File: src/rtl/coin_pkg.sv
// Shared types and constants for the coin payout path: FSM state encoding,
// coin face values and the unit-amount type (one unit = 5 rupees).
package coin_pkg;

  localparam int unsigned UNIT_W        = 6;
  localparam int unsigned COIN_FIVE_VAL = 5;
  localparam int unsigned COIN_TEN_VAL  = 10;

  typedef logic [UNIT_W-1:0] unit_amt_t;

  typedef enum logic [2:0] {
    StIdle,
    StCheck,
    StTen,
    StFive,
    StGap,
    StFin
  } coin_state_e;

endpackage

File: src/rtl/coin_inventory.sv
// Two saturating up/down coin counters: +1 on refill, -1 on a dispense strobe.
module coin_inventory #(
  parameter int unsigned CNT_W     = 6,
  parameter int unsigned INIT_FIVE = 8,
  parameter int unsigned INIT_TEN  = 8
) (
  input  logic             clk,
  input  logic             rst_n,
  input  logic             refill_five,
  input  logic             refill_ten,
  input  logic             dispense_five,
  input  logic             dispense_ten,
  output logic [CNT_W-1:0] five_count,
  output logic [CNT_W-1:0] ten_count
);

  localparam logic [CNT_W-1:0] CntMax = '1;

  logic [CNT_W-1:0] five_q, ten_q;

  // A refill and a dispense in the same cycle cancel; a refill at the ceiling is dropped.
  function automatic logic [CNT_W-1:0] next_cnt(logic [CNT_W-1:0] cnt, logic inc, logic dec);
    logic [CNT_W-1:0] res;
    res = cnt;
    case ({inc, dec})
      2'b10:   res = (cnt == CntMax) ? cnt : cnt + CNT_W'(1);
      2'b01:   res = cnt - CNT_W'(1);
      default: res = cnt;
    endcase
    return res;
  endfunction

  always_ff @(posedge clk or negedge rst_n) begin
    if (!rst_n) begin
      five_q <= CNT_W'(INIT_FIVE);
      ten_q  <= CNT_W'(INIT_TEN);
    end else begin
      five_q <= next_cnt(five_q, refill_five, dispense_five);
      ten_q  <= next_cnt(ten_q, refill_ten, dispense_ten);
    end
  end

  assign five_count = five_q;
  assign ten_count  = ten_q;

  a_no_five_underflow: assert property (@(posedge clk) disable iff (!rst_n)
    dispense_five |-> (five_q != '0));
  a_no_ten_underflow: assert property (@(posedge clk) disable iff (!rst_n)
    dispense_ten |-> (ten_q != '0));

endmodule

File: src/rtl/coin_dispenser.sv
// Coin payout FSM: checks a request against inventory, then pulses tens, then fives.
// Define COIN_DISP_TRACE_EN for a simulation-only trace of every coin pulse and done.
module coin_dispenser #(
  parameter int unsigned AMT_W     = 6,
  parameter int unsigned CNT_W     = 6,
  parameter int unsigned INIT_FIVE = 8,
  parameter int unsigned INIT_TEN  = 8,
  parameter int unsigned PULSE_GAP = 1
) (
  input  logic             clk,
  input  logic             rst_n,
  input  logic             req_valid,
  input  logic [AMT_W-1:0] req_amount,
  output logic             req_ready,
  input  logic             refill_five,
  input  logic             refill_ten,
  output logic             five_coin,
  output logic             ten_coin,
  output logic             busy,
  output logic             done,
  output logic             short,
  output logic [CNT_W-1:0] five_count,
  output logic [CNT_W-1:0] ten_count
);
  import coin_pkg::*;

  localparam int unsigned FW = AMT_W + 1;
  localparam int unsigned W  = (FW > CNT_W) ? FW : CNT_W;
  localparam logic [2:0] GapLast = 3'(PULSE_GAP - 1);

  coin_state_e      state_q, state_d;
  logic [AMT_W-1:0] amount_q, amount_d;
  logic [AMT_W-1:0] ten_rem_q, ten_rem_d;
  logic [FW-1:0]    five_rem_q, five_rem_d;
  logic [2:0]       gap_q, gap_d;
  logic             short_flag_q, short_flag_d;

  // Plan arithmetic at a common width so no comparison truncates.
  logic [W-1:0] half_w, ten_w, five_w, need_ten_w, need_five_w;
  assign half_w      = W'(amount_q >> 1);
  assign ten_w       = W'(ten_count);
  assign five_w      = W'(five_count);
  assign need_ten_w  = (half_w < ten_w) ? half_w : ten_w;
  assign need_five_w = W'(amount_q) - (need_ten_w << 1);

  function automatic coin_state_e next_coin(logic [AMT_W-1:0] tens, logic [FW-1:0] fives);
    if (tens != '0)  return StTen;
    if (fives != '0) return StFive;
    return StFin;
  endfunction

  always_comb begin
    state_d      = state_q;
    amount_d     = amount_q;
    ten_rem_d    = ten_rem_q;
    five_rem_d   = five_rem_q;
    gap_d        = gap_q;
    short_flag_d = short_flag_q;
    unique case (state_q)
      StIdle: begin
        if (req_valid) begin
          amount_d     = req_amount;
          short_flag_d = 1'b0;
          state_d      = StCheck;
        end
      end
      StCheck: begin
        if (need_five_w > five_w) begin
          short_flag_d = 1'b1;
          state_d      = StFin;
        end else if (amount_q == '0) begin
          state_d = StFin;
        end else begin
          ten_rem_d  = AMT_W'(need_ten_w);
          five_rem_d = FW'(need_five_w);
          state_d    = (need_ten_w != '0) ? StTen : StFive;
        end
      end
      StTen, StFive: begin
        if (state_q == StTen) ten_rem_d = ten_rem_q - AMT_W'(1);
        else                  five_rem_d = five_rem_q - FW'(1);
        if (PULSE_GAP != 0) begin
          gap_d   = GapLast;
          state_d = StGap;
        end else begin
          state_d = next_coin(ten_rem_d, five_rem_d);
        end
      end
      StGap: begin
        if (gap_q == '0) state_d = next_coin(ten_rem_q, five_rem_q);
        else             gap_d   = gap_q - 3'd1;
      end
      StFin:   state_d = StIdle;
      default: state_d = StIdle;
    endcase
  end

  // Outputs are decoded from the next state so each one comes straight off a flop.
  always_ff @(posedge clk or negedge rst_n) begin
    if (!rst_n) begin
      state_q      <= StIdle;
      amount_q     <= '0;
      ten_rem_q    <= '0;
      five_rem_q   <= '0;
      gap_q        <= '0;
      short_flag_q <= 1'b0;
      ten_coin     <= 1'b0;
      five_coin    <= 1'b0;
      done         <= 1'b0;
      short        <= 1'b0;
      busy         <= 1'b0;
      req_ready    <= 1'b1;
    end else begin
      state_q      <= state_d;
      amount_q     <= amount_d;
      ten_rem_q    <= ten_rem_d;
      five_rem_q   <= five_rem_d;
      gap_q        <= gap_d;
      short_flag_q <= short_flag_d;
      ten_coin     <= (state_d == StTen);
      five_coin    <= (state_d == StFive);
      done         <= (state_d == StFin);
      short        <= (state_d == StFin) && short_flag_d;
      busy         <= (state_d != StIdle);
      req_ready    <= (state_d == StIdle);
    end
  end

  coin_inventory #(
    .CNT_W    (CNT_W),
    .INIT_FIVE(INIT_FIVE),
    .INIT_TEN (INIT_TEN)
  ) u_inventory (
    .clk          (clk),
    .rst_n        (rst_n),
    .refill_five  (refill_five),
    .refill_ten   (refill_ten),
    .dispense_five(five_coin),
    .dispense_ten (ten_coin),
    .five_count   (five_count),
    .ten_count    (ten_count)
  );

`ifdef COIN_DISP_TRACE_EN
  always_ff @(posedge clk) begin
    if (ten_coin)
      $display("%0t coin %0d tens_left %0d short %0b", $time, COIN_TEN_VAL,
               ten_rem_q - AMT_W'(1), short);
    if (five_coin)
      $display("%0t coin %0d fives_left %0d short %0b", $time, COIN_FIVE_VAL,
               five_rem_q - FW'(1), short);
    if (done)
      $display("%0t done tens_left %0d fives_left %0d short %0b", $time, ten_rem_q,
               five_rem_q, short);
  end
`else
  // Trace disabled: nothing extra is compiled.
`endif

endmodule
File: config.mk
export PLATFORM = ihp-sg13g2
export DESIGN_NAME = coin_dispenser
export DESIGN_NICKNAME = d
export VERILOG_FILES = /design/src/rtl/coin_pkg.sv /design/src/rtl/coin_inventory.sv /design/src/rtl/coin_dispenser.sv
export SDC_FILE = /design/constraint.sdc
export NUM_CORES = 1
export LEC_CHECK = 0
export BUFFER_PORTS_ARGS = -buffer_cell sg13g2_buf_2
export CAP_MARGIN = 20
export CORE_MARGIN = 25
export CORE_UTILIZATION = 64
export DETAILED_ROUTE_END_ITERATION = 10
export HOLD_SLACK_MARGIN = 0.03
export PLACE_DENSITY = 0.85
export REMOVE_ABC_BUFFERS = 1
export SLEW_MARGIN = 0
export SYNTH_ARGS = -nofsm -noshare
export SYNTH_HDL_FRONTEND = slang
export SYNTH_SLANG_ARGS = --single-unit
File: constraint.sdc
create_clock -name clk -period 3.4 [get_ports clk]
set_input_delay 0.51 -clock clk [delete_from_list [all_inputs] [get_ports clk]]
set_output_delay 0.51 -clock clk [all_outputs]
set_load 0.005 [all_outputs]
==> reports/qor.yml, run 1 <==
max_freq_mhz: 484.7
hp-class: "reg2reg"
cts_resized: 0
synth_area_mm2: 0.005149
critPathTopFamily: "simple AND/OR/NAND/NOR gates"
path_clk_slew_ns: 0.05
wl_metal3_mm: 3.913
clockRootBuffer: "buf_4"
cp-start-kind: "flip-flop"
antenna_cells: 0
yosys.area_share.xor_xnor_pct: 5.638
drt_pass1_iterations: 4
htree_levels: 3
skew_ns: 0.004227
finalPower_mw: 2.505
final_common_cell: "dfrbpq_1"
final_nets: 406
maxSlewViolCount: 0
end_kind: "flip-flop"
mostFrequentLayoutCells: "44 x dfrbpq_1, 31 x nor2_1, 30 x o21ai_1, 30 x nand2_1"
dp_slack_ns: 1.409
grt_max_degree: 9
worst-path-max-fanout: 6
dp_hpwl_mm: 7.299
tapCellCount: 0
synthMuxAreaShare_pct: 4.264
synth_area_per_cell_um2: 14.80
cp_slowest_cell: "nor4_1"
antenna_found_initial: 0
path_class: "reg2reg"
yosysWarnings: 1
path_buf_inv: 0
ys_seq_elements: 44
wl_mm: 9.291
status: "complete, no violations"
drc: 0
die_height_um: 139.7
worst_r2r_startpoint: "amount_q[1]$_DFFE_PN0P_"
setup_tns_ns: 0
clock_sinks: 44
clk_latency_ns: 0.23
setup_ws_ns: 1.337
relSlewSlack_pct: 83.75
cts_setup_buffers: 0
r2r_slack_ns: 1.34
rsz0062_at_grt: "false"
dr_wl_metal4_um: 572
fp.dieArea_mm2: 0.01951
numCtsBuffers: 9
ctsHoldBuffers: 0
routedLengthmetal2_mm: 4.758
die_w_um: 139.7
crit_chain: "nand2b_2 > o21ai_1 > xnor2_1 > nand3_1 > a221oi_1 > nor4_1 > nor4_1 > nor4_1 > o21ai_1"
wl_per_cell_um: 23.40
grt_pass1_vias: 2527
final_area_mm2: 0.005570
worst_pin_slew_ns: 0.4075
ir_drop_mv: 4.138
power.density_mw_per_mm2: 449.8
cts_tree: "built"
core_mm2: 0.007720
cpMostUsedCell: "nor4_1"
slowest_delay_ns: 0.33
crit_start: "amount_q[1]$_DFFE_PN0P_"
start_util_pct: 66.70
arrival_ns: 2.17
leakagePower_nw: 159.9
synth-simple-area-share_pct: 27.17
yosysSeqAreaShare_pct: 41.86
io_pins: 29
synth_comb_area_leader: "simple AND/OR/NAND/NOR gates"
hold_start: "gap_q[2]$_DFFE_PN0P_"
placed_area_mm2: 0.005418
worstPathRequired_ns: 3.50
gp_congestion: 0.4745
drive_gt1_share_pct: 11.34
final_min_period_over_clock_period_pct: 60.68
period_needed_ns: 2.063
ant_nets: 0
rows: 23
grt_usage_pct: 6.785
synth_compound_area_share_pct: 15.99
grt_overflow_total: 0
finalHoldViolations: 0
numPortBuffers: 28
clock_path_buffers: 2
num_vias: 2604
grt_pass1_wl_mm: 15.49
yosysUniqueCellTypes: 34
postLayoutCoreUtil_pct: 72.15
finalSetupViolations: 0
syn_inst: 348
drv_fanout: 0
drtIter0Drc: 209
maxCapViolCount: 0
syn_to_final_growth_pct: 8.175
vias_per_cell: 6.559
area by class of cell:
| cell class | count | area, um^2 |
|---|---|---|
| clock buffers | 9 | 130.6 |
| clock inverters | 4 | 21.77 |
| fillers | 382 | 2150 |
| inverters | 24 | 130.6 |
| multi-input cells | 268 | 2732 |
| flip-flops and latches | 44 | 2156 |
| repair buffers | 48 | 399.2 |
layer usage:
metal / part of all wire, % / vias up / GRT usage, %
Metal5: 0.52 / - / 0
Metal2: 51 / 1165 / 17.93
Metal3: 42 / 92 / 10.12
Metal1: - / 1344 / -
Metal4: 6.2 / 3 / 0
path summary, 6_finish.rpt:
path,end,depth (start not counted)
max,five_rem_q[2]$_DFFE_PN0P_,9
min,gap_q[2]$_DFFE_PN0P_,2
max reg2reg,five_rem_q[2]$_DFFE_PN0P_,9
min reg2reg,gap_q[2]$_DFFE_PN0P_,2
max in group asynchronous,req_ready$_DFF_PN1_,3
min in group asynchronous,u_inventory.ten_count[4]$_DFFE_PN0P_,1
power by group:
group	total [mW]	switching, mW	internal (mW)
Combinational	1.13	0.637	0.497
Sequential	1.16	0.153	1.01
Clock	0.213	0.112	0.101
per-stage QoR:
step                      hold slack, ns  std cells
after floorplan                   0.2588        336
after global placement            0.2769        384
after detailed placement          0.2945        384
after CTS                         0.3077        397
after global routing              0.3328        397
final                             0.3041        397
cells in the mapped netlist (all sizes together):
cell,count,area [um^2]
and3,5,63.50
buf,12,130.6
nand4,3,32.66
a22oi,7,75.94
dfrbpq,44,2156
nand3,18,163.3
mux2,12,219.5
nand3b,3,38.10
or4,1,14.52
xor2,4,58.06
nor4,8,87.09
xnor2,16,232.2
nor2b,5,45.36
and2,13,117.9
nor2,32,235.9
or2,4,36.29
nand2b,12,119.8
or3,5,65.32
a21o,7,88.91
a221oi,9,130.6
inv,24,130.6
nor3,17,161.5
nand2,30,217.7
a21oi,27,255.8
o21ai,30,272.2
state kept, by name (all words and copies together) (netlist names):
name                    cells
state_q                     3
u_inventory.ten_count       6
short_flag_q                1
busy                        1
five_coin                   1
ten_rem_q                   6
done                        1
gap_q                       3
ten_coin                    1
five_rem_q                  7
u_inventory.five_count      6
amount_q                    6
req_ready                   1
short                       1
worst register-to-register path: stages (launching register included):
cell and delay [ns]:
dfrbpq_1 0.22, nand2b_2 0.14, o21ai_1 0.24, xnor2_1 0.20, nand3_1 0.12, a221oi_1 0.31
nor4_1 0.15, nor4_1 0.33, nor4_1 0.13, o21ai_1 0.09
kinds of logic after synthesis:
| logic type | after synthesis |
|---|---|
| flops | 44 |
| xor+xnor | 20 |
| buf+inv | 36 |
| mux | 12 |
| compound gates | 80 |
| simple gates | 156 |
(Power assumes the default switching activity.)
==> run 2, diff against run 1 <==
--- a/config.mk
+++ b/config.mk
@@ -5,13 +5,14 @@
 export SDC_FILE = /design/constraint.sdc
 export NUM_CORES = 1
 export LEC_CHECK = 0
+export ABC_AREA = 1
 export BUFFER_PORTS_ARGS = -buffer_cell sg13g2_buf_2
 export CAP_MARGIN = 20
 export CORE_MARGIN = 25
-export CORE_UTILIZATION = 64
+export CORE_UTILIZATION = 59
 export DETAILED_ROUTE_END_ITERATION = 10
 export HOLD_SLACK_MARGIN = 0.03
-export PLACE_DENSITY = 0.85
+export PLACE_DENSITY = 0.79
 export REMOVE_ABC_BUFFERS = 1
 export SLEW_MARGIN = 0
 export SYNTH_ARGS = -nofsm -noshare
==> constraint.sdc (replaced) <==
create_clock -name clk -period 2 [get_ports clk]
set_input_delay 0.3 -clock clk [delete_from_list [all_inputs] [get_ports clk]]
set_output_delay 0.3 -clock clk [all_outputs]
set_load 0.005 [all_outputs]
==> run 2 against run 1 <==
- routed wire length shrank 7.2%
- total power grew 65%
- worst hold slack lost 0.063 ns
- cell count grew 4.0%
- sequential power grew 67%
- flip-flop and latch count is the same
- clock-buffer cell count is the same
==> reports/qor.yml, run 2 <==
worst_r2r_startpoint: "u_inventory.ten_count[3]$_DFFE_PN1P_"
tapCellCount: 0
drt_pass1_iterations: 4
r2r-end: "five_rem_q[2]$_DFFE_PN0P_"
synth.area.top_cells: "dfrbpq_1 44%, nand2_1 10%, nand3_1 5.9%"
ys_seq_elements: 44
yosysSeqAreaShare_pct: 43.74
path_class: "reg2reg"
setup_tns_ns: 0
power.density_mw_per_mm2: 766.7
p_int_mw: 2.604
ctsHoldBuffers: 0
grt_overflow_total: 0
status: "complete, no violations"
synth_top_area_share_pct: 43.74
grt_max_degree: 9
wl_mm: 8.623
drive_gt1_share_pct: 16.71
grt_pass1_wl_mm: 14.40
arrival_ns: 1.89
cts_tree: "built"
holdPathStages: 3
power_switching_share_pct: 36.89
yosysWarnings: 1
power_frac_comb_pct: 44.0
skew_ns: 0.007757
crit_start: "u_inventory.ten_count[3]$_DFFE_PN1P_"
final_common_cell: "nand2_1"
numPortBuffers: 28
gp_congestion: 0.4845
die_w_um: 141.4
synth-simple-area-share_pct: 33.25
crit_path_end: "five_rem_q[2]$_DFFE_PN0P_"
final_min_period_over_clock_period_pct: 89.03
worst-path-max-fanout: 8
synthFlopType: "dfrbpq_1"
synth_area_per_cell_um2: 13.69
worstPathRequired_ns: 2.11
num_vias: 2451
io_pins: 29
p_switching_mw: 1.522
p_clk_share_pct: 8.9
maxSlewViolCount: 0
vias_per_cell: 5.935
synth_compound_area_share_pct: 10.71
drc: 0
worst_pin_slew_ns: 0.3102
synth.most_common_cell: "nand2_1"
numCtsBuffers: 9
clk_latency_ns: 0.23
antenna_cells: 0
ir_drop_mv: 11.70
yosys.area.top_type: "dfrbpq_1"
htree_levels: 3
antenna_found_initial: 0
rsz0062_at_grt: "false"
finalSetupViolations: 0
synth_area_mm2: 0.004928
synthMuxAreaShare_pct: 0.3682
p_seq_share_pct: 47.1
clock_path_buffers: 2
core_mm2: 0.007887
hp-class: "in2reg"
finalPower_mw: 4.126
grt_usage_pct: 6.319
largest_reg_flops: 7
leakagePower_nw: 180.4
routedLengthmetal2_mm: 4.560
path_clk_slew_ns: 0.05
clock_sinks: 44
start_util_pct: 62.48
drtIter0Drc: 114
grt_pass1_vias: 2497
relSlewSlack_pct: 87.63
final_nets: 422
mostFrequentLayoutCells: "70 x nand2_1, 44 x dfrbpq_1, 39 x nor2_1"
syn_inst: 360
yosysUniqueCellTypes: 30
dp_hpwl_mm: 6.854
die_height_um: 141.4
yosys.area_share.xor_xnor_pct: 5.597
max_freq_mhz: 561.6
cts_resized: 0
drv_fanout: 0
fp.dieArea_mm2: 0.01999
syn_to_final_growth_pct: 9.205
ant_nets: 0
r2r_slack_ns: 0.22
wl_per_cell_um: 20.88
finalHoldViolations: 0
dr_wl_metal4_um: 239
rows: 23
rr_worst_depth: 18
period_needed_ns: 1.781
synth_comb_area_leader: "simple AND/OR/NAND/NOR gates"
cts_setup_buffers: 0
wl_metal3_mm: 3.823
synthTopCellsByCount: "70 x nand2_1, 44 x dfrbpq_1, 39 x nor2_1"
clockRootBuffer: "buf_4"
end_kind: "flip-flop"
maxCapViolCount: 0
top_register: "five_rem_q"
cp-start-kind: "flip-flop"
## run 2: cell count changes in the layout (fill, tap and decap cells not counted), sizes merged, moves of 10 or more
cell,before,now
mux2,12,1
nand2,30,91
inv,28,44
nor3,17,7
and2,13,1
nor2,32,42
nand3,18,32
## run 2: critical path, stage by stage, from the launching register on
cell	delay, ns
dfrbpq_1	0.27
inv_2	0.10
a22oi_1	0.10
nand2_1	0.08
nand2_2	0.04
nand2_2	0.05
nand2_2	0.07
nand3_1	0.14
nor2_1	0.09
nor2_1	0.05
nand2_2	0.03
nand3_1	0.08
nand2_2	0.06
nand2_2	0.06
nand2_2	0.04
nand2_2	0.13
buf_1	0.17
nand3_1	0.06
nand2_1	0.05
## run 2: power by group through the flow
stage | combinational (mW) | sequential, mW | clock (mW)
floorplan | 1.34 | 1.90 | 0
global placement | 1.76 | 1.95 | 0
detailed placement | 1.80 | 1.96 | 0
CTS | 1.81 | 1.94 | 0.380
global route | 2.05 | 1.98 | 0.411
finish | 1.82 | 1.94 | 0.369
## run 2: worst min-delay path by stage
stage | start | endpoint | slack, ns
global placement | gap_q[2]$_DFFE_PN0P_ | gap_q[2]$_DFFE_PN0P_ | 0.26
finish | req_amount[2] | amount_q[2]$_DFFE_PN0P_ | 0.24
floorplan | gap_q[2]$_DFFE_PN0P_ | gap_q[2]$_DFFE_PN0P_ | 0.25
detailed placement | gap_q[2]$_DFFE_PN0P_ | gap_q[2]$_DFFE_PN0P_ | 0.26
global route | req_amount[3] | amount_q[3]$_DFFE_PN0P_ | 0.23
CTS | req_amount[1] | amount_q[1]$_DFFE_PN0P_ | 0.23
## run 2: per-stage QoR
stage	hold WS [ns]	std cells	setup WS, ns	area (um^2)	util [%]
6_report	0.2413	413	0.2193	5382	68.23
5_1_grt	0.2276	413	0.06932	5382	68.23
4_1_cts	0.2287	413	0.2224	5382	68.23
3_5_place_dp	0.2640	400	0.2409	5229	66.30
3_3_place_gp	0.2576	400	0.2796	5229	66.30
2_1_floorplan	0.2465	355	0.4402	4852	-
## run 2: per-layer routing
layer   vias to the layer above  track usage, %  share of wire [%]
Metal1                     1303               -                  -
Metal2                     1106           15.83                 53
Metal3                       42           10.03                 44
Metal4                        0         0.09337                2.8
Metal5                        -               0                  0
## run 2: layout make-up
| cell class | count | area (um^2) |
|---|---|---|
| fill | 420 | 2506 |
| multi-input combinational | 271 | 2460 |
| sequential | 44 | 2156 |
| timing repair buffer | 45 | 377.4 |
| inverter | 40 | 235.9 |
| clock buffer | 9 | 130.6 |
| clock inverter | 4 | 21.77 |
## run 2: cell families after synthesis
kind of cell,after synthesis
simple gates,195
mux,1
flops,44
compound gates,56
xor+xnor,19
buf+inv,45
==> run 3, diff against run 2 <==
--- a/config.mk
+++ b/config.mk
@@ -9,12 +9,12 @@
 export BUFFER_PORTS_ARGS = -buffer_cell sg13g2_buf_2
 export CAP_MARGIN = 20
 export CORE_MARGIN = 25
-export CORE_UTILIZATION = 59
+export CORE_UTILIZATION = 60
 export DETAILED_ROUTE_END_ITERATION = 10
 export HOLD_SLACK_MARGIN = 0.03
-export PLACE_DENSITY = 0.79
-export REMOVE_ABC_BUFFERS = 1
+export PLACE_DENSITY = 0.8
 export SLEW_MARGIN = 0
 export SYNTH_ARGS = -nofsm -noshare
 export SYNTH_HDL_FRONTEND = slang
+export SYNTH_HIERARCHICAL = 1
 export SYNTH_SLANG_ARGS = --single-unit
==> run 3 against run 2 <==
- flip-flop and latch count stayed put
- area after synthesis is 6.3% higher
- sequential power hardly changed
- maximum frequency is 1.3% lower
- total power is 5.4% higher
- clock-buffer cell count stayed put
- critical path type unchanged
- register-to-register slack worse by 0.02 ns
- largest power group is now combinational logic
==> reports/qor.yml, run 3 <==
status: "complete, no violations"
postLayoutCoreUtil_pct: 67.44
arrival_ns: 1.91
num_vias: 2540
worstPathRequired_ns: 2.11
drtIter0Drc: 98
synth_top_area_share_pct: 41.17
drive_gt1_share_pct: 19.96
period_needed_ns: 1.803
syn_inst: 396
synth_area_mm2: 0.005236
final_common_cell: "nand2_1"
cts_resized: 0
finalHoldViolations: 0
rsz0062_at_grt: "false"
clockRootBuffer: "buf_4"
ctsHoldBuffers: 0
leakagePower_nw: 197.6
dp_hpwl_mm: 7.063
cts_tree: "built"
yosysUniqueCellTypes: 35
yosysWarnings: 4
max_freq_mhz: 554.6
synth_area_per_cell_um2: 13.22
grt_max_degree: 9
rows: 24
maxCapViolCount: 0
syn-num-nets: 407
grt_pass1_wl_mm: 14.75
cp_slowest_cell: "dfrbpq_1"
end_kind: "flip-flop"
hp-class: "in2reg"
ys_seq_elements: 44
clock_path_buffers: 2
path_class: "reg2reg"
die_w_um: 143.4
top_register: "five_rem_q"
core_mm2: 0.008404
worst-path-max-fanout: 8
grt_usage_pct: 6.342
synth.area.top_cells: "dfrbpq_1 41%, nand2_1 12%, nand2_2 6.2%"
slowest_delay_ns: 0.29
yosysSeqAreaShare_pct: 41.17
cts_setup_buffers: 0
grt_overflow_total: 0
synthFlopType: "dfrbpq_1"
nFillCells: 449
numPortBuffers: 28
ant_nets: 0
finalSetupViolations: 0
yosys.area.top_type: "dfrbpq_1"
mostFrequentLayoutCells: "89 x nand2_1, 48 x inv_1, 44 x dfrbpq_1"
grt_pass1_vias: 2550
largest_reg_flops: 7
skew_ns: 0.003852
cpMostUsedCell: "nand2_2"
power.density_mw_per_mm2: 767.0
gp_congestion: 0.4668
drt_pass1_iterations: 4
antenna_cells: 0
wl_per_cell_um: 19.69
fp.dieArea_mm2: 0.02057
syn_to_final_growth_pct: 8.247
drc: 0
vias_per_cell: 5.695
antenna_found_initial: 0
start_util_pct: 62.31
synthTopCellsByCount: "89 x nand2_1, 44 x dfrbpq_1, 44 x inv_1"
numCtsBuffers: 9
wl_mm: 8.780
crit_chain: "nand2_2 > nand2_2 > nand3_1 > nand2_1 > nand2_2 > nand2_2 > nand2_2 > nand3_1 > nand2_2 > nand2_1 > nand2_1 > or2_2 > nand3_1 > nand2_2 > buf_1 > nand2_2 > nand2_1 > nand2_1"
io_pins: 29
final_min_period_over_clock_period_pct: 90.16
clock_sinks: 44
clk_latency_ns: 0.23
relSlewSlack_pct: 86.68
maxSlewViolCount: 0
setup_tns_ns: 0
path_clk_slew_ns: 0.04
ir_drop_mv: 6.319
die_height_um: 143.4
synth.most_common_cell: "nand2_1"
cp-start-kind: "flip-flop"
worst_pin_slew_ns: 0.3339
htree_levels: 3
final_nets: 455
tapCellCount: 0
drv_fanout: 0
[run 3: path summary, 6_finish.rpt]
| path | start | endpoint | slack [ns] | depth (start not counted) |
|---|---|---|---|---|
| min | req_amount[2] | amount_q[2]$_DFFE_PN0P_ | 0.24 | 3 |
| min reg2reg | gap_q[2]$_DFFE_PN0P_ | gap_q[2]$_DFFE_PN0P_ | 0.28 | 2 |
| max | u_inventory/ten_count[0]$_DFFE_PN0P_ | ten_rem_q[1]$_DFFE_PN0P_ | 0.20 | 18 |
| max in group asynchronous | rst_n | amount_q[1]$_DFFE_PN0P_ | 1.26 | 3 |
| min in group asynchronous | rst_n | done$_DFF_PN0_ | 0.29 | 1 |
| max reg2reg | u_inventory/ten_count[0]$_DFFE_PN0P_ | ten_rem_q[1]$_DFFE_PN0P_ | 0.20 | 18 |
[run 3: cell type report]
class                   count  area, um^2  share of cell area, %
multi-input cells         295        2680                  47.28
flip-flops and latches     44        2156                  38.03
clock buffers               9       130.6                  2.305
inverters                  51       315.7                  5.570
clock inverters             4       21.77                 0.3841
repair buffers             43       364.7                  6.434
[run 3: per-stage QoR]
step                worst slack [ns]  total power, mW  hold WS [ns]  instances  area, um^2
floorplan                     0.4729            3.523        0.2456        396        5236
global placement              0.2993            3.933        0.2548        433        5516
detailed placement            0.2293            3.991        0.2666        433        5516
CTS                           0.1993            4.363        0.2260        446        5668
global route                0.004880            4.712        0.2131        446        5668
finish                        0.1968            4.348        0.2415        446        5668
[run 3: power by group]
part	internal, mW	switching, mW
Sequential	1.72	0.237
Clock	0.171	0.188
Combinational	0.817	1.21
[run 3: cells by family (layout without fill, tap and decap cells)]
| logic type | after synthesis | count (layout) | synth area share (%) |
|---|---|---|---|
| compound gates | 51 | 51 | 9.491 |
| xor+xnor | 12 | 12 | 3.326 |
| buf+inv | 57 | 107 | 7.658 |
| flops | 44 | 44 | 41.17 |
| simple gates | 232 | 232 | 38.36 |
[run 3: worst max-delay path, delay by kind of cell (launching register included)]
family	cells	cell delay, ns
buf+inv	1	0.15
flops	1	0.29
simple gates	17	1.25
[run 3: routing by layer]
layer   share of wire [%]  global-route usage [%]  vias to the layer above  wire, um
Metal5                  0                       0                        -         0
Metal1                  -                       -                     1397         -
Metal2                 56                   16.50                     1101      4928
Metal4                2.9                       0                        0       255
Metal3                 41                   9.681                       42      3596
